$ cat config.mk
export PLATFORM = asap7
export DESIGN_NAME = seg7_capture
export DESIGN_NICKNAME = d
export VERILOG_FILES = /design/src/rtl/seg7_pkg.sv /design/src/rtl/seg7_capture_digit.sv /design/src/rtl/seg7_capture.sv
export SDC_FILE = /design/constraint.sdc
export NUM_CORES = 1
export LEC_CHECK = 0
export ABC_CLOCK_PERIOD_IN_PS = 330
export BUFFER_PORTS_ARGS = -buffer_cell BUFx2_ASAP7_75t_R
export CAP_MARGIN = 10
export CORE_MARGIN = 0.5
export CORE_UTILIZATION = 48
export CORNER = TC
export CTS_CLUSTER_SIZE = 10
export DETAILED_ROUTE_END_ITERATION = 8
export PLACE_DENSITY = 0.7
export RECOVER_POWER = 25
export SLEW_MARGIN = 20
export SYNTH_ARGS = -nofsm -noshare
export SYNTH_HDL_FRONTEND = slang
export SYNTH_SLANG_ARGS = --single-unit
$ cat constraint.sdc
# times in ps, capacitances in fF
create_clock -name input_clock -period 330 [get_ports input_clock]
set_input_delay 16.5 -clock input_clock [delete_from_list [all_inputs] [get_ports input_clock]]
set_output_delay 16.5 -clock input_clock [all_outputs]
set_load 2 [all_outputs]
$ cat src/rtl/seg7_pkg.sv
// ---------------------------------------------------------------------------
// seg7_pkg
//   Shared definitions for the 7-segment capture block.
//
//   Pattern byte layout on the wire, per digit: [7:0] = {c,dp,b,a,d,e,f,g}.
//   The decoder works on a compacted 7-bit code with the dp bit removed:
//     code[6:0] = {c,b,a,d,e,f,g}
//
//   Contents:
//     SEG_*          bit index of each segment inside the pattern byte
//     digit_state_t  per-digit FSM states
//     seg_kind_t     classification of a segment pattern
//     seg_decode_t   decoder result {kind, value}
//     seg7_compact() strips dp and packs the seven segments into a code
//     seg7_decode()  maps a 7-bit code to {kind, hex value}
// ---------------------------------------------------------------------------
package seg7_pkg;

    localparam int SEG_G  = 0;
    localparam int SEG_F  = 1;
    localparam int SEG_E  = 2;
    localparam int SEG_D  = 3;
    localparam int SEG_A  = 4;
    localparam int SEG_B  = 5;
    localparam int SEG_DP = 6;
    localparam int SEG_C  = 7;

    localparam int SEG_BITS   = 8;   // pattern byte width per digit
    localparam int VALUE_BITS = 4;   // hex nibble width per digit

    typedef enum logic {
        SETTLING = 1'b0,
        LOCKED   = 1'b1
    } digit_state_t;

    typedef enum logic [1:0] {
        HEX     = 2'd0,
        BLANK   = 2'd1,
        ILLEGAL = 2'd2
    } seg_kind_t;

    typedef struct packed {
        seg_kind_t       kind;
        logic [3:0]      value;
    } seg_decode_t;

    // Drop dp and reorder the remaining segments into {c,b,a,d,e,f,g}.
    function automatic logic [6:0] seg7_compact(input logic [7:0] pattern);
        return {pattern[SEG_C], pattern[SEG_B], pattern[SEG_A], pattern[SEG_D],
                pattern[SEG_E], pattern[SEG_F], pattern[SEG_G]};
    endfunction

    // Code bits are {c,b,a,d,e,f,g}; each constant below lists the lit
    // segments of the hex glyph it represents.
    function automatic seg_decode_t seg7_decode(input logic [6:0] code);
        seg_decode_t result;
        result.kind  = HEX;
        result.value = 4'h0;
        case (code)
            7'h7E:   result.value = 4'h0;   // a b c d e f
            7'h60:   result.value = 4'h1;   // b c
            7'h3D:   result.value = 4'h2;   // a b d e g
            7'h79:   result.value = 4'h3;   // a b c d g
            7'h63:   result.value = 4'h4;   // b c f g
            7'h5B:   result.value = 4'h5;   // a c d f g
            7'h5F:   result.value = 4'h6;   // a c d e f g
            7'h70:   result.value = 4'h7;   // a b c
            7'h7F:   result.value = 4'h8;   // a b c d e f g
            7'h7B:   result.value = 4'h9;   // a b c d f g
            7'h77:   result.value = 4'hA;   // a b c e f g
            7'h4F:   result.value = 4'hB;   // c d e f g
            7'h1E:   result.value = 4'hC;   // a d e f
            7'h6D:   result.value = 4'hD;   // b c d e g
            7'h1F:   result.value = 4'hE;   // a d e f g
            7'h17:   result.value = 4'hF;   // a e f g
            7'h00:   result.kind  = BLANK;
            default: result.kind  = ILLEGAL;
        endcase
        return result;
    endfunction

endpackage

$ cat src/rtl/seg7_capture_digit.sv
// ---------------------------------------------------------------------------
// seg7_capture_digit
//   Captures one 7-segment digit: 2-flop synchroniser, stability counter,
//   SETTLING/LOCKED FSM and registered decode outputs.
//
//   Parameters:
//     STABLE_CYCLES  consecutive identical synced samples needed to commit
//
//   Ports:
//     input_clock    in   1  rising-edge clock
//     input_reset_n  in   1  asynchronous active-low reset
//     seg_in         in   8  {c,dp,b,a,d,e,f,g}, asynchronous to the clock
//     digit_value    out  4  last committed hex value
//     digit_dp       out  1  last committed dp bit
//     digit_valid    out  1  locked on a legal hex pattern
//     digit_blank    out  1  locked on all segments off
//     digit_error    out  1  locked on a pattern that is neither hex nor blank
//     update_pulse   out  1  one cycle when a commit changes the result tuple
// ---------------------------------------------------------------------------
module seg7_capture_digit
    import seg7_pkg::*;
#(
    parameter int STABLE_CYCLES = 4
) (
    input  logic                  input_clock,
    input  logic                  input_reset_n,
    input  logic [SEG_BITS-1:0]   seg_in,
    output logic [VALUE_BITS-1:0] digit_value,
    output logic                  digit_dp,
    output logic                  digit_valid,
    output logic                  digit_blank,
    output logic                  digit_error,
    output logic                  update_pulse
);

    localparam int CNT_W = $clog2(STABLE_CYCLES + 1);
    localparam logic [CNT_W-1:0] CNT_LAST = CNT_W'(STABLE_CYCLES - 1);
    localparam logic [CNT_W-1:0] CNT_SAT  = CNT_W'(STABLE_CYCLES);

    logic [SEG_BITS-1:0]   sync1;
    logic [SEG_BITS-1:0]   sync2;
    logic [SEG_BITS-1:0]   prev;
    logic [CNT_W-1:0]      cnt;
    digit_state_t          state;
    // Kind of the most recent commit. The flags clear while settling, so the
    // change detector needs its own copy of what was last committed.
    seg_kind_t             last_kind;

    logic [CNT_W-1:0]      cnt_nxt;
    digit_state_t          state_nxt;
    seg_kind_t             kind_nxt;
    logic [VALUE_BITS-1:0] value_nxt;
    logic [VALUE_BITS-1:0] commit_value;
    logic                  dp_nxt;
    logic                  valid_nxt;
    logic                  blank_nxt;
    logic                  error_nxt;
    logic                  pulse_nxt;

    logic                  pattern_same;
    seg_decode_t           dec;

    assign pattern_same = (sync2 == prev);
    assign dec          = seg7_decode(seg7_compact(sync2));

    // NOTE: every variable gets a default before the case so no path leaves
    // it unassigned; otherwise synthesis infers a latch.
    always_comb begin
        state_nxt    = state;
        cnt_nxt      = cnt;
        kind_nxt     = last_kind;
        value_nxt    = digit_value;
        dp_nxt       = digit_dp;
        valid_nxt    = digit_valid;
        blank_nxt    = digit_blank;
        error_nxt    = digit_error;
        pulse_nxt    = 1'b0;
        commit_value = digit_value;

        case (state)
            SETTLING: begin
                if (!pattern_same) begin
                    cnt_nxt = '0;
                end else begin
                    if (cnt != CNT_SAT) begin
                        cnt_nxt = cnt + 1'b1;
                    end
                    if (cnt == CNT_LAST) begin
                        state_nxt = LOCKED;
                        case (dec.kind)
                            HEX:     commit_value = dec.value;
                            BLANK:   commit_value = '0;
                            default: commit_value = digit_value;  // illegal keeps the old value
                        endcase
                        value_nxt = commit_value;
                        dp_nxt    = sync2[SEG_DP];
                        valid_nxt = (dec.kind == HEX);
                        blank_nxt = (dec.kind == BLANK);
                        error_nxt = (dec.kind == ILLEGAL);
                        kind_nxt  = dec.kind;
                        pulse_nxt = ({commit_value, sync2[SEG_DP], dec.kind}
                                     != {digit_value, digit_dp, last_kind});
                    end
                end
            end
            LOCKED: begin
                if (!pattern_same) begin
                    state_nxt = SETTLING;
                    cnt_nxt   = '0;
                    valid_nxt = 1'b0;
                    blank_nxt = 1'b0;
                    error_nxt = 1'b0;
                end
            end
            default: begin
                state_nxt = SETTLING;
                cnt_nxt   = '0;
            end
        endcase
    end

    // NOTE: sequential state uses non-blocking assignments so every flop
    // samples the pre-edge values, independent of statement order.
    always_ff @(posedge input_clock or negedge input_reset_n) begin
        if (!input_reset_n) begin
            sync1        <= '0;
            sync2        <= '0;
            prev         <= '0;
            cnt          <= '0;
            state        <= SETTLING;
            // Power-up is treated as a blank commit, so a first commit of a
            // blank pattern produces no update pulse.
            last_kind    <= BLANK;
            digit_value  <= '0;
            digit_dp     <= 1'b0;
            digit_valid  <= 1'b0;
            digit_blank  <= 1'b0;
            digit_error  <= 1'b0;
            update_pulse <= 1'b0;
        end else begin
            sync1        <= seg_in;
            sync2        <= sync1;
            prev         <= sync2;
            cnt          <= cnt_nxt;
            state        <= state_nxt;
            last_kind    <= kind_nxt;
            digit_value  <= value_nxt;
            digit_dp     <= dp_nxt;
            digit_valid  <= valid_nxt;
            digit_blank  <= blank_nxt;
            digit_error  <= error_nxt;
            update_pulse <= pulse_nxt;
        end
    end

endmodule

$ cat src/rtl/seg7_capture.sv
// ---------------------------------------------------------------------------
// seg7_capture
//   Reads driven 7-segment lines back into hex nibbles. Each digit is
//   synchronised, debounced until stable and decoded; blank and illegal
//   patterns are flagged. Digits are fully independent.
//
//   Parameters:
//     NUM_DIGITS     number of digits captured (1..8)
//     STABLE_CYCLES  consecutive identical synced samples to commit (>=1)
//
//   Ports:
//     input_clock    in   1             rising-edge clock
//     input_reset_n  in   1             asynchronous active-low reset
//     seg_in         in   8*NUM_DIGITS  per digit {c,dp,b,a,d,e,f,g}
//     digit_value    out  4*NUM_DIGITS  last committed hex value per digit
//     digit_dp       out  NUM_DIGITS    last committed dp per digit
//     digit_valid    out  NUM_DIGITS    locked on a legal hex pattern
//     digit_blank    out  NUM_DIGITS    locked on all segments off
//     digit_error    out  NUM_DIGITS    locked on an illegal pattern
//     update_pulse   out  NUM_DIGITS    one-cycle pulse on a changed commit
// ---------------------------------------------------------------------------
module seg7_capture
    import seg7_pkg::*;
#(
    parameter int NUM_DIGITS    = 3,
    parameter int STABLE_CYCLES = 4
) (
    input  logic                           input_clock,
    input  logic                           input_reset_n,
    input  logic [SEG_BITS*NUM_DIGITS-1:0]   seg_in,
    output logic [VALUE_BITS*NUM_DIGITS-1:0] digit_value,
    output logic [NUM_DIGITS-1:0]          digit_dp,
    output logic [NUM_DIGITS-1:0]          digit_valid,
    output logic [NUM_DIGITS-1:0]          digit_blank,
    output logic [NUM_DIGITS-1:0]          digit_error,
    output logic [NUM_DIGITS-1:0]          update_pulse
);

    for (genvar i = 0; i < NUM_DIGITS; i++) begin : g_digit
        seg7_capture_digit #(
            .STABLE_CYCLES (STABLE_CYCLES)
        ) u_digit (
            .input_clock   (input_clock),
            .input_reset_n (input_reset_n),
            .seg_in        (seg_in[SEG_BITS*i +: SEG_BITS]),
            .digit_value   (digit_value[VALUE_BITS*i +: VALUE_BITS]),
            .digit_dp      (digit_dp[i]),
            .digit_valid   (digit_valid[i]),
            .digit_blank   (digit_blank[i]),
            .digit_error   (digit_error[i]),
            .update_pulse  (update_pulse[i])
        );
    end

endmodule

$ cat asap7_excerpts/config.mk
# Excerpt of asap7/config.mk
# A value set with ?= is a default, which the design's own settings replace.
export DONT_USE_CELLS          = *x1p*_ASAP7* *xp*_ASAP7*
export DONT_USE_CELLS          += SDF* ICG*
export MIN_ROUTING_LAYER       ?= M2
export MIN_CLK_ROUTING_LAYER   ?= M4
export MAX_ROUTING_LAYER       ?= M7
$ cat asap7_excerpts/tech.lef
# Excerpt of asap7/lef/asap7_tech_1x_201209.lef
LAYER M2
  TYPE ROUTING ;
  DIRECTION HORIZONTAL ;
  WIDTH 0.018 ;
  PITCH 0.045 0.036 ;
END M2
LAYER M3
  TYPE ROUTING ;
  DIRECTION VERTICAL ;
  PITCH 0.036 ;
  WIDTH 0.018 ;
END M3
LAYER M4
  TYPE ROUTING ;
  DIRECTION HORIZONTAL ;
  PITCH 0.048 ;
  WIDTH 0.024 ;
END M4
LAYER M5
  TYPE ROUTING ;
  DIRECTION VERTICAL ;
  PITCH 0.048 ;
  WIDTH 0.024 ;
END M5
LAYER M6
  TYPE ROUTING ;
  DIRECTION HORIZONTAL ;
  PITCH 0.064 ;
  WIDTH 0.032 ;
END M6
LAYER M7
  TYPE ROUTING ;
  DIRECTION VERTICAL ;
  PITCH 0.064 ;
  WIDTH 0.032 ;
  TYPE ROUTING ;
  DIRECTION VERTICAL ;
END M7
# Excerpt of asap7/lef/asap7sc7p5t_28_R_1x_220121a.lef
SITE asap7sc7p5t
  CLASS CORE ;
  SIZE 0.054 BY 0.270 ;
END asap7sc7p5t
$ cat asap7_excerpts/setRC.tcl
# Excerpt of asap7/setRC.tcl
# kohm/um and fF/um, for estimates until the routed wires are extracted.
set_layer_rc -layer M2 -resistance 4.62311E-02 -capacitance 1.84542E-01
set_layer_rc -layer M3 -resistance 3.63251E-02 -capacitance 1.53955E-01
set_layer_rc -layer M4 -resistance 2.03083E-02 -capacitance 1.89434E-01
set_layer_rc -layer M5 -resistance 1.93005E-02 -capacitance 1.71593E-01
set_layer_rc -layer M6 -resistance 1.18619E-02 -capacitance 1.76146E-01
set_layer_rc -layer M7 -resistance 1.25311E-02 -capacitance 1.47030E-01
set_wire_rc -signal -resistance 3.23151E-02 -capacitance 1.73323E-01
set_wire_rc -clock -resistance 5.13971E-02 -capacitance 1.44549E-01
$ cat asap7_excerpts/cells.lib
/* Parts of the Liberty data used for synthesis and timing (excerpt, values as in the source). It
   holds, for a selection of cell families, the type with the most instances after synthesis of the
   first run. It also covers part of the worst setup path after synthesis of the first run. Some of
   that path's arcs have their delay table, in full. The other tables are samples, cut to their
   first index points. Units and nominal conditions, the same in each file, are given once. Other
   cells, attributes and tables are omitted. */
/* asap7/lib/NLDM/asap7sc7p5t_INVBUF_RVT_TT_nldm_220122.lib.gz */
library (asap7sc7p5t_INVBUF_RVT_TT_nldm_211120) {
  delay_model : table_lookup;
  capacitive_load_unit (1,ff);
  leakage_power_unit : "1pW";
  time_unit : "1ps";
  voltage_unit : "1V";
  input_threshold_pct_fall : 50;
  input_threshold_pct_rise : 50;
  nom_temperature : 25;
  nom_voltage : 0.7;
  output_threshold_pct_fall : 50;
  output_threshold_pct_rise : 50;
  slew_lower_threshold_pct_fall : 10;
  slew_lower_threshold_pct_rise : 10;
  slew_upper_threshold_pct_fall : 90;
  slew_upper_threshold_pct_rise : 90;
  operating_conditions (PVT_0P7V_25C) {
    process : 1;
    temperature : 25;
    voltage : 0.7;
  }
  cell (INVx1_ASAP7_75t_R) {
    area : 0.04374;
    leakage_power () {
      value : 51.1588;
    }
    pin (Y) {
      direction : output;
      function : "!A";
    }
    pin (A) {
      direction : input;
      capacitance : 0.619928;
    }
  }
}
/* asap7/lib/NLDM/asap7sc7p5t_SEQ_RVT_TT_nldm_220123.lib */
library (asap7sc7p5t_SEQ_RVT_TT_nldm_220123) {
  lu_table_template (delay_template_7x7) {
    variable_1 : input_net_transition;
    variable_2 : total_output_net_capacitance;
  }
  power_lut_template (passive_power_template_7x1) {
    variable_1 : input_transition_time;
  }
  cell (DFFASRHQNx1_ASAP7_75t_R) {
    area : 0.37908;
    leakage_power () {
      value : 288.555;
    }
    pin (QN) {
      direction : output;
      function : "IQN";
      timing () {
        related_pin : "CLK";
        timing_sense : non_unate;
        timing_type : rising_edge;
        cell_rise (delay_template_7x7) {
          index_1 ("5, 10, 20, 40, 80, 160, 320");
          index_2 ("0.72, 1.44, 2.88, 5.76, 11.52, 23.04, 46.08");
          values ( \
            "51.286, 56.4726, 65.0016, 79.1087, 103.387, 149.391, 240.437", \
            "53.0107, 58.1956, 66.7304, 80.8384, 105.117, 151.12, 242.151", \
            "56.3661, 61.5683, 70.0939, 84.197, 108.496, 154.343, 245.679", \
            "61.9452, 67.1315, 75.668, 89.7751, 114.05, 160.054, 251.087", \
            "69.8395, 75.034, 83.5705, 97.6775, 121.97, 167.944, 259.157", \
            "80.5917, 85.7686, 94.3048, 108.414, 132.658, 178.637, 269.669", \
            "94.6007, 99.7828, 108.309, 122.414, 146.703, 192.672, 283.54" \
          );
        }
      }
    }
    pin (CLK) {
      direction : input;
      capacitance : 0.462899;
      internal_power () {
        when : "(!D * !RESETN * !SETN * !QN)";
        rise_power (passive_power_template_7x1) {
          index_1 ("5, 10");
          values ( \
            "0.267014, 0.264108" \
          );
        }
      }
    }
    pin (D) {
      direction : input;
      capacitance : 0.561679;
    }
    pin (RESETN) {
      direction : input;
      capacitance : 0.73979;
    }
    pin (SETN) {
      direction : input;
      capacitance : 1.07945;
    }
    ff (IQN,IQNN) {
      clear : "!SETN";
      clocked_on : "CLK";
      next_state : "!D";
      preset : "!RESETN";
    }
  }
}
/* asap7/lib/NLDM/asap7sc7p5t_SIMPLE_RVT_TT_nldm_211120.lib.gz */
library (asap7sc7p5t_SIMPLE_RVT_TT_nldm_211120) {
  lu_table_template (delay_template_7x7_x1) {
    variable_1 : input_net_transition;
    variable_2 : total_output_net_capacitance;
  }
  power_lut_template (power_template_7x7_x1) {
    variable_1 : input_transition_time;
    variable_2 : total_output_net_capacitance;
  }
  cell (AND4x1_ASAP7_75t_R) {
    area : 0.10206;
    pin (Y) {
      direction : output;
      function : "(A * B * C * D)";
      timing () {
        related_pin : "A";
        timing_sense : positive_unate;
        timing_type : combinational;
        cell_rise (delay_template_7x7_x1) {
          index_1 ("5, 10, 20, 40, 80, 160, 320");
          index_2 ("0.72, 1.44, 2.88, 5.76, 11.52, 23.04, 46.08");
          values ( \
            "26.4162, 30.5538, 37.5555, 49.8117, 72.9478, 118.481, 209.32", \
            "27.5484, 31.7214, 38.6715, 50.9295, 74.0567, 119.622, 210.427", \
            "30.1695, 34.3027, 41.2806, 53.5437, 76.6847, 122.23, 213.064", \
            "35.3455, 39.5415, 46.5247, 58.8428, 82.0134, 127.564, 218.403", \
            "42.5399, 46.7576, 53.8977, 66.5194, 89.9489, 135.52, 226.378", \
            "53.2209, 57.5079, 64.6794, 77.1649, 100.572, 146.763, 237.737", \
            "67.9885, 72.8673, 80.2046, 92.7084, 116.077, 162.231, 253.796" \
          );
        }
      }
    }
    pin (A) {
      direction : input;
      capacitance : 0.59462;
    }
    pin (B) {
      direction : input;
      capacitance : 0.552521;
    }
    pin (C) {
      direction : input;
      capacitance : 0.549304;
    }
    pin (D) {
      direction : input;
      capacitance : 0.567779;
    }
  }
  cell (NOR2x1_ASAP7_75t_R) {
    area : 0.08748;
    pin (Y) {
      direction : output;
      function : "(!A * !B)";
      timing () {
        related_pin : "A";
        timing_sense : negative_unate;
        timing_type : combinational;
        cell_rise (delay_template_7x7_x1) {
          index_1 ("5, 10, 20, 40, 80, 160, 320");
          index_2 ("0.72, 1.44, 2.88, 5.76, 11.52, 23.04, 46.08");
          values ( \
            "9.49606, 12.3667, 18.0219, 29.2492, 51.6506, 96.4158, 185.878", \
            "11.0345, 13.9278, 19.6124, 30.8605, 53.2708, 98.0424, 187.542", \
            "13.4771, 16.6966, 22.4117, 33.688, 56.1423, 100.93, 190.424", \
            "16.7342, 20.6124, 27.3509, 39.1046, 61.6119, 106.296, 196.011", \
            "20.8504, 25.9927, 34.468, 48.3573, 72.3288, 116.989, 206.751", \
            "25.2769, 32.434, 43.7216, 61.7229, 90.5384, 138.6, 228.136", \
            "29.8446, 39.6717, 55.2448, 79.5158, 115.908, 174.668, 271.132" \
          );
        }
      }
    }
    pin (A) {
      direction : input;
      capacitance : 1.00136;
    }
    pin (B) {
      direction : input;
      capacitance : 1.01718;
    }
  }
  cell (XNOR2x2_ASAP7_75t_R) {
    area : 0.16038;
    leakage_power () {
      value : 236.537;
    }
    pin (Y) {
      direction : output;
      function : "(A * B) + (!A * !B)";
      internal_power () {
        related_pin : "B";
        when : "!A";
        rise_power (power_template_7x7_x1) {
          index_1 ("5, 10");
          index_2 ("1.44, 2.88");
          values ( \
            "0.489691, 0.497529", \
            "0.485732, 0.493245" \
          );
        }
      }
    }
    pin (A) {
      direction : input;
      capacitance : 0.972655;
    }
    pin (B) {
      direction : input;
      capacitance : 0.940348;
    }
  }
}
# Yosys cells after proc, flatten, opt, wreduce, memory -nomap -nowiden
# Index checks and enable logic that the tools add are counted.
[word_totals]
in_bits = 26
wordCells = 219
ff_bits = 117
output_inout_bits = 27
[op_classes]
mux = 81
bitwise_logic = 3
n_reduce_logical = 18
n_eq_ne = 78
addsub = 3
[op_table]
columns = ["cell", "count"]
rows = [
  ["7-bit equality test (second input constant)", 36],
  ["4-bit one-hot mux with 15 select lines", 3],
  ["7-bit by 5-bit equality test with 1-bit output (second input constant)", 9],
  ["16-bit OR reduction", 3],
  ["1-bit 2-to-1 mux", 39],
  ["4-bit 2-to-1 mux", 9],
  ["3-bit 2-to-1 mux", 9],
  ["8-bit equality test", 3],
  ["1-bit one-hot mux with 2 select lines", 12],
  ["4-bit one-hot mux with 2 select lines", 3],
  ["7-bit by 6-bit equality test with 1-bit output (second input constant)", 3],
  ["7-bit logical NOT", 3],
  ["7-bit != test", 3],
  ["3-bit != test (second input constant)", 6],
  ["3-bit one-hot mux with 2 select lines", 3],
  ["3-bit AND reduction", 6],
  ["2-bit by 1-bit != test with 1-bit output (second input constant)", 6],
  ["2-bit one-hot mux with 2 select lines", 3],
  ["3-bit by 1-bit adder with 3-bit output (second input constant)", 3],
  ["3-bit by 2-bit equality test with 1-bit output (second input constant)", 3],
  ["2-bit by 1-bit equality test with 1-bit output (second input constant)", 3],
  ["2-bit equality test (second input constant)", 3],
  ["2-bit logical NOT", 3],
  ["2-bit != test (second input constant)", 3],
  ["other kinds (2)", 6],
]

# Logic depth before layout (Yosys ltp)
# Gate-level depths: netlist of the first run.
[depth]
ltp_word = 12
mapped_depth = 8
ltp_nobuf = 7

# Cells and area by module
# Synthesis of the first run repeated with hierarchy kept, for this count alone.
[unflattened]
cells_unflattened = 528
hier_area_um2 = 85.118
[modules_own_cells]
columns = ["mod", "instances", "area_per_inst_um2", "seq_area_each_um2", "cells_each"]
rows = [
  ["seg7_capture_digit", 3, 28.373, 14.784, 176],
]

# Cells and area after synthesis of the first run, for the excerpt's cell types
[synth_cell_usage]
columns = ["lib_cell", "count", "total_area_um2"]
rows = [
  ["DFFASRHQNx1", 117, 44.352],
  ["INVx1", 81, 3.543],
  ["XNOR2x2", 31, 4.972],
  ["NOR2x1", 21, 1.837],
  ["AND4x1", 20, 2.041],
  ["other types (35)", 272, 28.198],
  ["all cells", 542, 84.943],
]

# Cell delays on the worst setup path before layout of the first run
# Ideal clock, no wire load.
[synth_path_start]
kind = "reg-to-reg"
launch_clock_arrival_ps = 0.0
[synth_path_arcs]
columns = ["lib_cell", "pins", "edge_in_out", "in_slew_ps", "output_load_fF", "cell_delay_ps", "out_arrival_ps"]
rows = [
  ["DFFASRHQNx1", "CLK -> QN", "rise -> rise", 0.0, 3.18, 64.8, 64.8],
  ["BUFx3", "A -> Y", "rise -> rise", 41.8, 5.81, 32.7, 97.5],
  ["AOI211x1", "A1 -> Y", "rise -> fall", 21.8, 0.55, 17.2, 114.7],
  ["AND4x1", "D -> Y", "fall -> fall", 27.8, 1.00, 24.8, 139.5],
  ["NOR2x1", "A -> Y", "fall -> rise", 10.7, 0.99, 12.3, 151.8],
  ["AND3x2", "A -> Y", "rise -> rise", 14.1, 4.23, 37.0, 188.8],
  ["AND4x1", "A -> Y", "rise -> rise", 26.6, 3.82, 47.0, 235.8],
  ["NOR2x1", "B -> Y", "rise -> fall", 40.9, 4.07, 30.6, 266.5],
  ["OAI22x1", "B1 -> Y", "fall -> rise", 35.6, 0.56, 18.5, 285.0],
]
[synth_path_end]
arrival_time_ps = 285.0
required_ps = 302.2
setup_slack_ps = 17.3

==> results, run 1 <==
- The clock slew at the register clock pins of the worst setup and hold paths is 13 ps.
- The starting density of the core is 48.5%.
- The number of hold violations in the final report is 0.
- The total half-perimeter wirelength after legalization and detailed placement is 1.00 mm.
- Clock latency on the worst-skew pair, taken at its later pin, is 82 ps.
- The netlist uses 40 different library cells.
- The post-detailed-routing wire length is 1.53 mm.
- The total number of H-tree levels is 4.
- Once detail routing completed, the nets flagged for antenna violations numbered 0.
- Clock tree synthesis selected as its root buffer the cell BUFx4_ASAP7_75t_R.
- The sequential area share after synthesis is 52.2%.
- The global placement routability congestion is 0.565.
- The synthesized netlist devotes 13.8% of its cell area to compound gates.
- TritonCTS built the clock tree.
- The critical path runs through a total of 8 cells.
- The power per unit of standard cell area is 8240 mW/mm2.
- Data arrives at the worst endpoint at 394 ps.
- The Yosys warning count is 1.
- The number of global-route vias before repair is 5676.
- The width of the die is 14.3 um.
- Of the total synthesized cell area, the portion taken by XOR and XNOR cells is 6.04%.
- The worst setup path is captured at a flip-flop.
- The placed instances occupy a cell area of 96.3 um2.
- The worst-case clock skew is 5.09 ps.
- The startpoint of the most critical setup path is g_digit[0].u_digit.sync2[0].
- The routed design could run at a clock period as short as 320 ps.
- The CTS sink count is 117.
- For flop-to-flop paths, the worst setup slack is 10 ps.
- In this run the critical register-to-register path is launched from g_digit[0].u_digit.sync2[0].
- The finished layout cell area is 111 um2.
- The deepest clock path buffer count is 2.
- In this run, CTS created clock tree buffers numbering 17.
- The I/O pin total is 53.
- Entering global routing, the biggest net connects 48 pins.
- The flip-flop and latch count after synthesis is 117.
- The final max-slew violation count is 0.
- The filler cell count is 806.
- The share of flip-flops with an asynchronous set or reset is 100%.
- Across all setup checks in the final design, the least slack found is 9.64 ps.
- The remaining global-route overflow is 0.
- The first global-routing pass estimated 2.59 mm of wire.
- The main combinational cell family by area after synthesis is simple AND/OR/NAND/NOR gates.
- The sequential cell area is 44.4 um2.
- The per-cell via count in the routed design is 6.17.
- The instance count of the mapped netlist is 542.
- The initialized floorplan defines 49 standard-cell rows.
- The completed layout was analyzed and its total power is 0.916 mW.
- The simple-gate area share of the yosys netlist is 18.8%.
- The floorplan core area is 175 um2.
- The number of violations reported at the end of detailed-routing iteration 0 is 137.
- Summing all multi-input logic gate instances after layout gives 33.1 um2.
- VDD sags by at most 0.00395 V.
- The category of the most critical setup path is flip-flop to flip-flop.
- The path class of the tightest hold or removal check is primary input to flip-flop.
- In the final timing run, aggregate negative setup slack is 0 ps.
- The most frequently used flop master after synthesis is DFFASRHQNx1_ASAP7_75t_R.
- The share of the clock period used by the worst path after layout is 97.1%.
- The data required time at the worst endpoint is 403 ps.
- Setup violations remaining at the end of the flow were counted as 0.
- The maximum cell stage delay along the critical path is 80 ps.
- Before CTS, the worst setup slack after placement is 0.634 ps.
- Walking the worst path, the cells encountered are BUFx3 -> XNOR2x2 -> AND4x1 -> AND2x2 -> AND3x1 -> BUFx3 -> AND2x2 -> OAI22x1.
- Leaving out fill and tap cells, the most frequent cell in the layout is BUFx2_ASAP7_75t_R.
- The floorplan die height is 14.3 um.
- The achievable clock frequency is 3120 MHz.
- The cell leakage power is 83.9 nW.
- Ranked by total cell area, the synthesized netlist is headed by DFFASRHQNx1_ASAP7_75t_R (52%), XNOR2x2_ASAP7_75t_R (5.9%), INVx1_ASAP7_75t_R (4.2%).
- The area share of fa/ha/maj cells after synthesis is 0%.
- The routed layout has 5901 vias.
- The worst path buffer plus inverter count is 2.
- The depth of the worst hold-timing path is 5.
- For this run, design rule violations remaining after detail routing come to 0.
- A synthesized cell averages 0.157 um2.
- The worst setup path is launched from a flip-flop.
- The number of inserted diodes is 0.
- The die covers 205 um2.
- The count of buffers added on input and output ports is 52.
- The post-layout instance count excluding filler cells is 957.
- The termination of the worst setup path is g_digit[0].u_digit.digit_value[3].
- In the global route stage, overall resource usage came out at 9.56%.
- Compared with the post-synthesis result, the final layout area differs by 30.9%.
- The top cell types in the final layout, fill and taps aside, are BUFx2_ASAP7_75t_R (165), DFFASRHQNx1_ASAP7_75t_R (117), TIEHIx1_ASAP7_75t_R (117).
- Broken down by cell family, the worst path's largest delay share belongs to simple AND/OR/NAND/NOR gates.
- Among all stages on the critical path, the largest delay is contributed by DFFASRHQNx1_ASAP7_75t_R.
- Measured against its own limit, the worst slew margin works out to 36.9%.
- For the pin with the worst max-slew slack, the measured transition is 202 ps.
- The net total in the final layout is 874.
- The largest area contributor in the netlist is DFFASRHQNx1_ASAP7_75t_R.
- The first TritonRoute pass finished after 4 iterations.
- The max-capacitance violation count is 0.
- The worst reg-to-reg path cell count is 8.
- The routed wire length per instance is 1.59 um.
- After synthesis, the largest area contributor takes up 52.2% of total cell area.
- The flow ran to the end, and the final reports show no timing, DRC or antenna violations.
- The cell area after synthesis is 84.9 um2.
- The largest driver fanout on the critical path is 10.
- The cell count after placement is 806.
- The endpoint identified for the worst register-to-register timing path is g_digit[0].u_digit.digit_value[3].
- Of the cells placed in the final design, the portion with a size suffix greater than 1 is 39.5%.
[cells by family (layout without fill, tap and decap cells)]
| kind of cell | after synthesis | count (layout) |
|---|---|---|
| compound gates | 98 | 98 |
| xor+xnor | 32 | 32 |
| buf+inv | 129 | 330 |
| flops | 117 | 117 |
| other cells | 1 | 117 |
| simple gates | 165 | 165 |
[worst min path at each step]
stage          slack, ps                               to          start
2_1_floorplan        -10  g_digit[0].u_digit.last_kind[0]  input_reset_n
3_3_place_gp          22      g_digit[0].u_digit.sync1[6]      seg_in[6]
3_5_place_dp          22      g_digit[1].u_digit.sync1[6]     seg_in[14]
4_1_cts              0.4      g_digit[1].u_digit.sync1[0]      seg_in[8]
5_1_grt             -0.3      g_digit[1].u_digit.sync1[6]     seg_in[14]
6_report               4      g_digit[0].u_digit.sync1[6]      seg_in[6]
[per-layer routing]
metal	share of wire [%]	global-route usage, %	routed length (um)	vias up
M3	54	20.4	822	331
M6	0	0	0	0
M4	8.1	3.06	124	47
M1	-	-	-	2284
M2	36	20.6	543	3239
M5	2.3	2.59	35	0
M7	0	0	0	-
[worst min-delay path, delay by kind of cell]
family | cells | cell delay [ps]
buffers and inverters | 5 | 83
[cell usage after synthesis, types with 8 or more instances]
| library cell | number |
|---|---|
| AND2x2_ASAP7_75t_R | 18 |
| AND3x1_ASAP7_75t_R | 16 |
| AND4x1_ASAP7_75t_R | 20 |
| AO21x1_ASAP7_75t_R | 23 |
| BUFx2_ASAP7_75t_R | 19 |
| BUFx3_ASAP7_75t_R | 8 |
| DFFASRHQNx1_ASAP7_75t_R | 117 |
| INVx1_ASAP7_75t_R | 81 |
| NAND2x1_ASAP7_75t_R | 26 |
| NOR2x1_ASAP7_75t_R | 21 |
| OA211x2_ASAP7_75t_R | 8 |
| OA21x2_ASAP7_75t_R | 11 |
| OAI21x1_ASAP7_75t_R | 27 |
| OAI22x1_ASAP7_75t_R | 9 |
| OR3x1_ASAP7_75t_R | 17 |
| OR4x1_ASAP7_75t_R | 16 |
| XNOR2x2_ASAP7_75t_R | 31 |
[flip-flops by register name (all words and copies together) (netlist names)]
| signal | flops |
|---|---|
| g_digit.u_digit.update_pulse | 3 |
| g_digit.u_digit.digit_valid | 3 |
| g_digit.u_digit.sync1 | 24 |
| g_digit.u_digit.state | 3 |
| g_digit.u_digit.prev | 24 |
| g_digit.u_digit.digit_blank | 3 |
| g_digit.u_digit.digit_dp | 3 |
| g_digit.u_digit.digit_value | 12 |
| g_digit.u_digit.last_kind | 6 |
| g_digit.u_digit.cnt | 9 |
| g_digit.u_digit.digit_error | 3 |
| g_digit.u_digit.sync2 | 24 |
[final cells by class]
cell class | count | area share (%)
flip-flops and latches | 117 | 39.9
repair buffers | 208 | 14.5
clock buffers | 30 | 4.90
tie cells | 117 | 4.60
inverters | 92 | 3.81
well taps | 98 | 2.57
multi-input cells | 295 | 29.7
[power breakdown]
group | switching (mW) | total, mW | internal, mW
Clock | 0.160 | 0.490 | 0.330
Sequential | 0.00809 | 0.312 | 0.304
Combinational | 0.0593 | 0.114 | 0.0549
Total | 0.227 | 0.916 | 0.689
[per-stage QoR]
step | utilization, % | hold slack (ps)
finish | 63.5 | 4.45
global placement | 55.0 | 21.9
detailed placement | 55.0 | 22.0
global route | 63.5 | -0.349
CTS | 62.6 | 0.432
floorplan | - | -10.2
[repair_timing]
action                                  in CTS  in global routing
resized for setup                            0                  2
pin swaps                                    0                  4
hold buffers                               101                  6
setup buffers                                3                 11
endpoints found under the hold margin       74                  6
endpoints found under the setup margin       1                 10
Note: power is estimated with default switching activity, not from simulation.
==> inputs of run 2 (changes only) <==
CORE_MARGIN = default   (was 0.5)
==> results, run 2 (same netlist as run 1, synthesis figures left out) <==
- In this run the horizontal extent of the chip is 15.3 um.
- STA puts the critical path data required time at 404 ps.
- Along the worst path, the maximum fanout reaches 6.
- The overall power of the completed layout is 0.869 mW.
- The per-cell via count in the routed design is 6.13.
- Setup repair after global routing could not meet its margin everywhere.
- The worst register-to-register path ends at g_digit[2].u_digit.update_pulse.
- The category of the most critical setup path is flip-flop to flip-flop.
- Input and output buffers added on the ports amount to 52.
- The global placement routability congestion is 0.575.
- The final setup TNS is 0 ps.
- In this run, the number of DRC markers left after iteration 0 of detailed routing was 158.
- In this run the power density over the cells is 7790 mW/mm2.
- The worst setup path is launched from a flip-flop.
- The remaining number of nets flagged by the antenna check after routing is 0.
- Global routing finished with a remaining overflow of 0.
- The routed layout has 5920 vias.
- The floorplan has 48 rows.
- The launch instance of the worst register-to-register path is g_digit[2].u_digit.sync2[1].
- At the pin with the least slew margin, the transition time is 207 ps.
- The first-pass GRT wire length is 2.58 mm.
- TritonCTS built the clock tree.
- The detailed-route DRC error count is 0.
- The largest net degree at the start of global routing is 46.
- The fraction of final layout cells with drive strength greater than 1 is 40.6%.
- The clock drives 117 sinks.
- The leading cell type in the layout, fill and taps excluded is BUFx2_ASAP7_75t_R.
- In this run the deepest clock path goes through 2 buffers.
- The worst path arrival time is 399 ps.
- The flow ran to the end, and the final reports show no timing, DRC or antenna violations.
- At the end of the flow the core is filled with cells to 65.1%.
- The clock slew at the register clock pins of the worst setup and hold paths is 15 ps.
- The number of global-route vias before repair is 5721.
- The cell leakage power is 83.6 nW.
- The starting density of the core is 49.5%.
- 0 antenna diodes ended up in the layout.
- The floorplan die height is 15.3 um.
- The max-capacitance violation count is 0.
- The peak supply drop is 0.00346 V.
- The root buffer selected by CTS is BUFx4_ASAP7_75t_R.
- The routed wire length per instance is 1.64 um.
- CTS built an H-tree with a depth of 4.
- The final max-slew violation count was 0.
- The number of hold violations in the final report is 0.
- The achievable clock frequency is 3070 MHz.
- The worst hold-check path type is primary input to async pin.
- After layout, the worst path uses 98.8% of the clock period.
- The net total in the final layout is 882.
- The largest registers in the layout are g_digit.u_digit.prev x24, g_digit.u_digit.sync1 x24, g_digit.u_digit.sync2 x24.
- The die covers 234 um2.
- The endpoint class of the critical path is a flip-flop.
- The total of endpoints with negative setup slack in the final report is 0.
- For the worst-skew pair, the clock arrives at the later sink with an insertion delay of 83 ps.
- The final period demand of the worst path is 326 ps.
- For this block, the routed nets add up to 1.58 mm of wire.
- From synthesis to final layout, the design area changed by 31.4%.
- The overall global routing resource usage is 8.52%.
- The first TritonRoute pass finished after 4 iterations.
- The I/O pin total is 53.
- The worst register-to-register path has a depth of 8.
- The floorplan core area is 171 um2.
- The worst pin sits at a relative slew slack of 35.3%.
- The worst setup slack for register-to-register paths is 4 ps.
- The startpoint of the most critical setup path is g_digit[2].u_digit.sync2[1].
- In the layout the commonest cells are BUFx2_ASAP7_75t_R (175), DFFASRHQNx1_ASAP7_75t_R (117), TIEHIx1_ASAP7_75t_R (117).
- Buffers inserted during clock tree synthesis total 17.
- Clock skew on the completed layout was measured at 5.36 ps.
- Detailed placement ended at an HPWL of 1.05 mm.
## run 2: changes by cell type in the layout (fill, tap and decap cells not counted), sizes merged
cell / previous run / this run
INV: 92 / 102
## run 2: report_power, final
part	leakage, nW	internal [mW]	total [mW]	switching (mW)
Combinational	57.5	0.0568	0.116	0.0596
Clock	6.83	0.257	0.441	0.184
Sequential	19.3	0.303	0.312	0.00835
## run 2: critical path: stages (launching register included)
cell                     delay [ps]
DFFASRHQNx1_ASAP7_75t_R          83
BUFx3_ASAP7_75t_R                30
INVx2_ASAP7_75t_R                 9
AND3x1_ASAP7_75t_R               16
AO32x1_ASAP7_75t_R               36
OR4x1_ASAP7_75t_R                46
AO22x1_ASAP7_75t_R               32
OR4x1_ASAP7_75t_R                40
OA31x2_ASAP7_75t_R               25
## run 2: repair_timing
item	CTS	global route
pin swaps	0	6
setup buffers	3	9
endpoints found under the hold margin	70	8
hold buffers	109	8
setup endpoints to repair	1	16
resized for setup	0	8
## run 2: worst max path at each step
stage / to / slack, ps
final: g_digit[2].u_digit.update_pulse / 4
after global routing: g_digit[2].u_digit.update_pulse / -8
after CTS: g_digit[2].u_digit.update_pulse / 0.3
after detailed placement: g_digit[2].u_digit.update_pulse / 2
after global placement: g_digit[1].u_digit.digit_value[3] / 6
after floorplan: g_digit[1].u_digit.digit_value[0] / 17
## run 2: per-stage QoR
step / area (um2) / hold WS (ps) / instances / setup WS, ps
6_report: 112 / 3.63 / 965 / 4.05
3_3_place_gp: 96.4 / 21.9 / 804 / 6.47
3_5_place_dp: 96.4 / 22.0 / 804 / 2.03
5_1_grt: 112 / 0.0555 / 965 / -7.57
2_1_floorplan: 90.0 / -10.2 / 658 / 17.3
4_1_cts: 110 / 0.0867 / 948 / 0.337
## run 2: final cells by class
| cell class | instances | area, um2 |
|---|---|---|
| fillers | 833 | 59.8 |
| flip-flops and latches | 117 | 44.4 |
| multi-input cells | 295 | 33.4 |
| repair buffers | 216 | 16.8 |
| tie cells | 117 | 5.12 |
| inverters | 92 | 4.26 |
| clock buffers | 22 | 3.97 |
| well taps | 96 | 2.80 |
| clock inverters | 10 | 0.889 |
## run 2: routing by layer
layer | global-route usage (%) | vias to the layer above | routed length, um
M1 | - | 2302 | -
M2 | 17.7 | 3270 | 551
M3 | 18.6 | 302 | 866
M4 | 3.08 | 46 | 130
M5 | 2.14 | 0 | 34
M6 | 0 | 0 | 0
M7 | 0 | - | 0
==> inputs of run 3 (changes only) <==
GPL_TIMING_DRIVEN = 0   (was default)
==> results, run 3 (same netlist as run 1, synthesis figures left out) <==
- The run finished with clean final reports.
- After detailed routing, the number of vias per cell comes to 6.08.
- The worst-case IR drop observed on VDD is 0.00336 V.
- The net total in the final layout is 889.
- STA classifies the critical path startpoint as a flip-flop.
- The worst setup path is captured at a flip-flop.
- In this run the cell area measured after placement is 97.4 um2.
- The largest net degree at the start of global routing is 49.
- The finished layout cell area is 112 um2.
- After filler insertion, the fill cell instance count of the layout stands at 838.
- For this block, the via count after detailed routing is 5912.
- Sequential cells account for 35.6% of the total power.
- The power per unit of standard cell area is 7770 mW/mm2.
- The combinational share of power is 13.2%.
- The total of endpoints with negative setup slack in the final report is 0.
- The clock latency on the worst-skew pair is 84 ps.
- The clock slew at the register clock pins of the worst setup and hold paths is 16 ps.
- The root buffer selected by CTS is BUFx4_ASAP7_75t_R.
- The worst-case clock skew is 5.28 ps.
- The final-layout worst hold slack is 17.9 ps.
- The number of global-route vias before repair came to 5687.
- 0 antenna diodes ended up in the layout.
- The largest registers in the layout are g_digit.u_digit.prev x24, g_digit.u_digit.sync1 x24, g_digit.u_digit.sync2 x24.
- The number of hold violations in the final report was 0.
- Setup repair after global routing could not meet its margin everywhere.
- The CTS buffer count is 17.
- The post-detailed-routing wire length is 1.53 mm.
- The worst-margin pin slew is 223 ps.
- For this design the static power due to leakage is 84.3 nW.
- The first-pass GRT wire length is 2.56 mm.
- The share of the clock period used by the worst path after layout is 98.2%.
- The floorplan step set the die height to 15.3 um.
- The floorplan step defined a die boundary enclosing 234 um2.
- For this design the top-level I/O count stands at 53.
- After detailed routing, the number of remaining DRC violations is 0.
- The fraction of final layout cells with drive strength greater than 1 is 40.9%.
- The overall global routing resource usage is 8.52%.
- The floorplan core area is 171 um2.
- At the worst endpoint, the required time is 393 ps.
- The width of the die is 15.3 um.
- Measured against its own limit, the worst slew margin works out to 30.4%.
- The TritonCTS clock tree is done.
- The largest driver fanout on the critical path is 10.
- The power share of the clock group is 51.2%.
- For this configuration, the core starts out at a cell density of 49.5%.
- The remaining global-route overflow is 0.
- The first-pass iteration count of the detailed router is 4.
- The clock passes through at most 2 buffers.
- The internal portion of the total power is 0.597 mW.
- CTS built an H-tree with a depth of 4.
- The count of buffers inserted at the top-level ports is 52.
- The floorplan has 48 rows.
- The routed wire length per instance is 1.57 um.
- The clock period could shrink to 324 ps.
- The final max-slew violation count is 0.
- The CTS sink count is 117.
- After legalization and detailed placement, the total HPWL measured 986 um.
- The net switching power figure is 0.275 mW.
- The achievable clock frequency is 3090 MHz.
- The number of violations reported at the end of detailed-routing iteration 0 is 162.
- The switching share of total power is 31.5%.
- The global placement routability congestion is 0.570.
- The min-delay analysis places its worst path in the category primary input to flip-flop.
- The leading cell type in the layout, fill and taps excluded is BUFx2_ASAP7_75t_R.
- Once detail routing completed, the nets flagged for antenna violations numbered 0.
- The critical path in this run is classified as flip-flop to flip-flop.
- In the layout the commonest cells are BUFx2_ASAP7_75t_R (195), DFFASRHQNx1_ASAP7_75t_R (117), TIEHIx1_ASAP7_75t_R (117).
- The synthesis-to-finish area growth is 32.0%.
- The worst path arrival time is 388 ps.
- Max-cap violations in this run came to 0.
## run 3: final cells by class
type	instances	area [um2]	share of cell area (%)
Buffer	37	3.50	3.12
Clock buffer	17	3.37	3.00
Clock inverter	15	1.94	1.73
Inverter	92	4.24	3.78
Multi-Input combinational cell	295	33.1	29.5
Sequential cell	117	44.4	39.6
Tap cell	96	2.80	2.50
Tie cell	117	5.12	4.56
Timing Repair Buffer	186	13.7	12.2
## run 3: stage by stage
stage	setup TNS, ps	util (%)	worst slack [ps]	total power [mW]	cells
finish	0	65.4	5.89	0.871	972
global route	-2.57	65.4	-2.32	0.897	972
CTS	0	65.5	0.532	0.875	970
detailed placement	-51.2	56.8	-6.77	0.405	808
global placement	-23.0	56.3	-4.99	0.401	806
floorplan	0	-	17.3	0.382	658
## run 3: final timing paths
path	depth (start not counted)	slack (ps)	endpoint	start
setup / recovery	7	6	g_digit[1].u_digit.update_pulse	g_digit[1].u_digit.sync2[3]
hold / removal	6	18	g_digit[1].u_digit.sync1[2]	seg_in[10]
setup reg to reg	7	6	g_digit[1].u_digit.update_pulse	g_digit[1].u_digit.sync2[3]
hold reg to reg	1	42	g_digit[0].u_digit.sync2[6]	g_digit[0].u_digit.sync1[6]
max in group asynchronous	5	210	g_digit[1].u_digit.last_kind[0]	input_reset_n
min in group asynchronous	5	26	g_digit[0].u_digit.digit_dp	input_reset_n
## run 3: per-layer routing
metal	wire length, um	GRT usage (%)	up-vias	part of all wire (%)
M2	532	17.4	3267	35
M4	116	2.75	53	7.6
M7	0	0	-	0
M1	-	-	2316	-
M6	0	0	0	0
M3	828	18.5	276	54
M5	49	2.85	0	3.2
## run 3: critical path, stage by stage, from the launching register on
cell                     delay (ps)
DFFASRHQNx1_ASAP7_75t_R          82
BUFx3_ASAP7_75t_R                39
OR4x1_ASAP7_75t_R                44
AO21x1_ASAP7_75t_R               22
OA211x2_ASAP7_75t_R              38
AND4x2_ASAP7_75t_R               29
AOI21x1_ASAP7_75t_R              17
OA31x2_ASAP7_75t_R               30
## run 3: power groups by stage
stage	Clock (mW)	Sequential [mW]	Combinational [mW]
finish	0.446	0.310	0.115
detailed placement	0	0.317	0.0876
floorplan	0	0.316	0.0661
global route	0.466	0.311	0.121
CTS	0.451	0.310	0.114
global placement	0	0.318	0.0835
## run 3: what timing repair did
item,CTS,global route
endpoints found under the hold margin,58,0
setup buffers,6,2
pin swaps,2,0
setup endpoints to repair,11,11
hold buffers,124,0
resized for setup,3,3
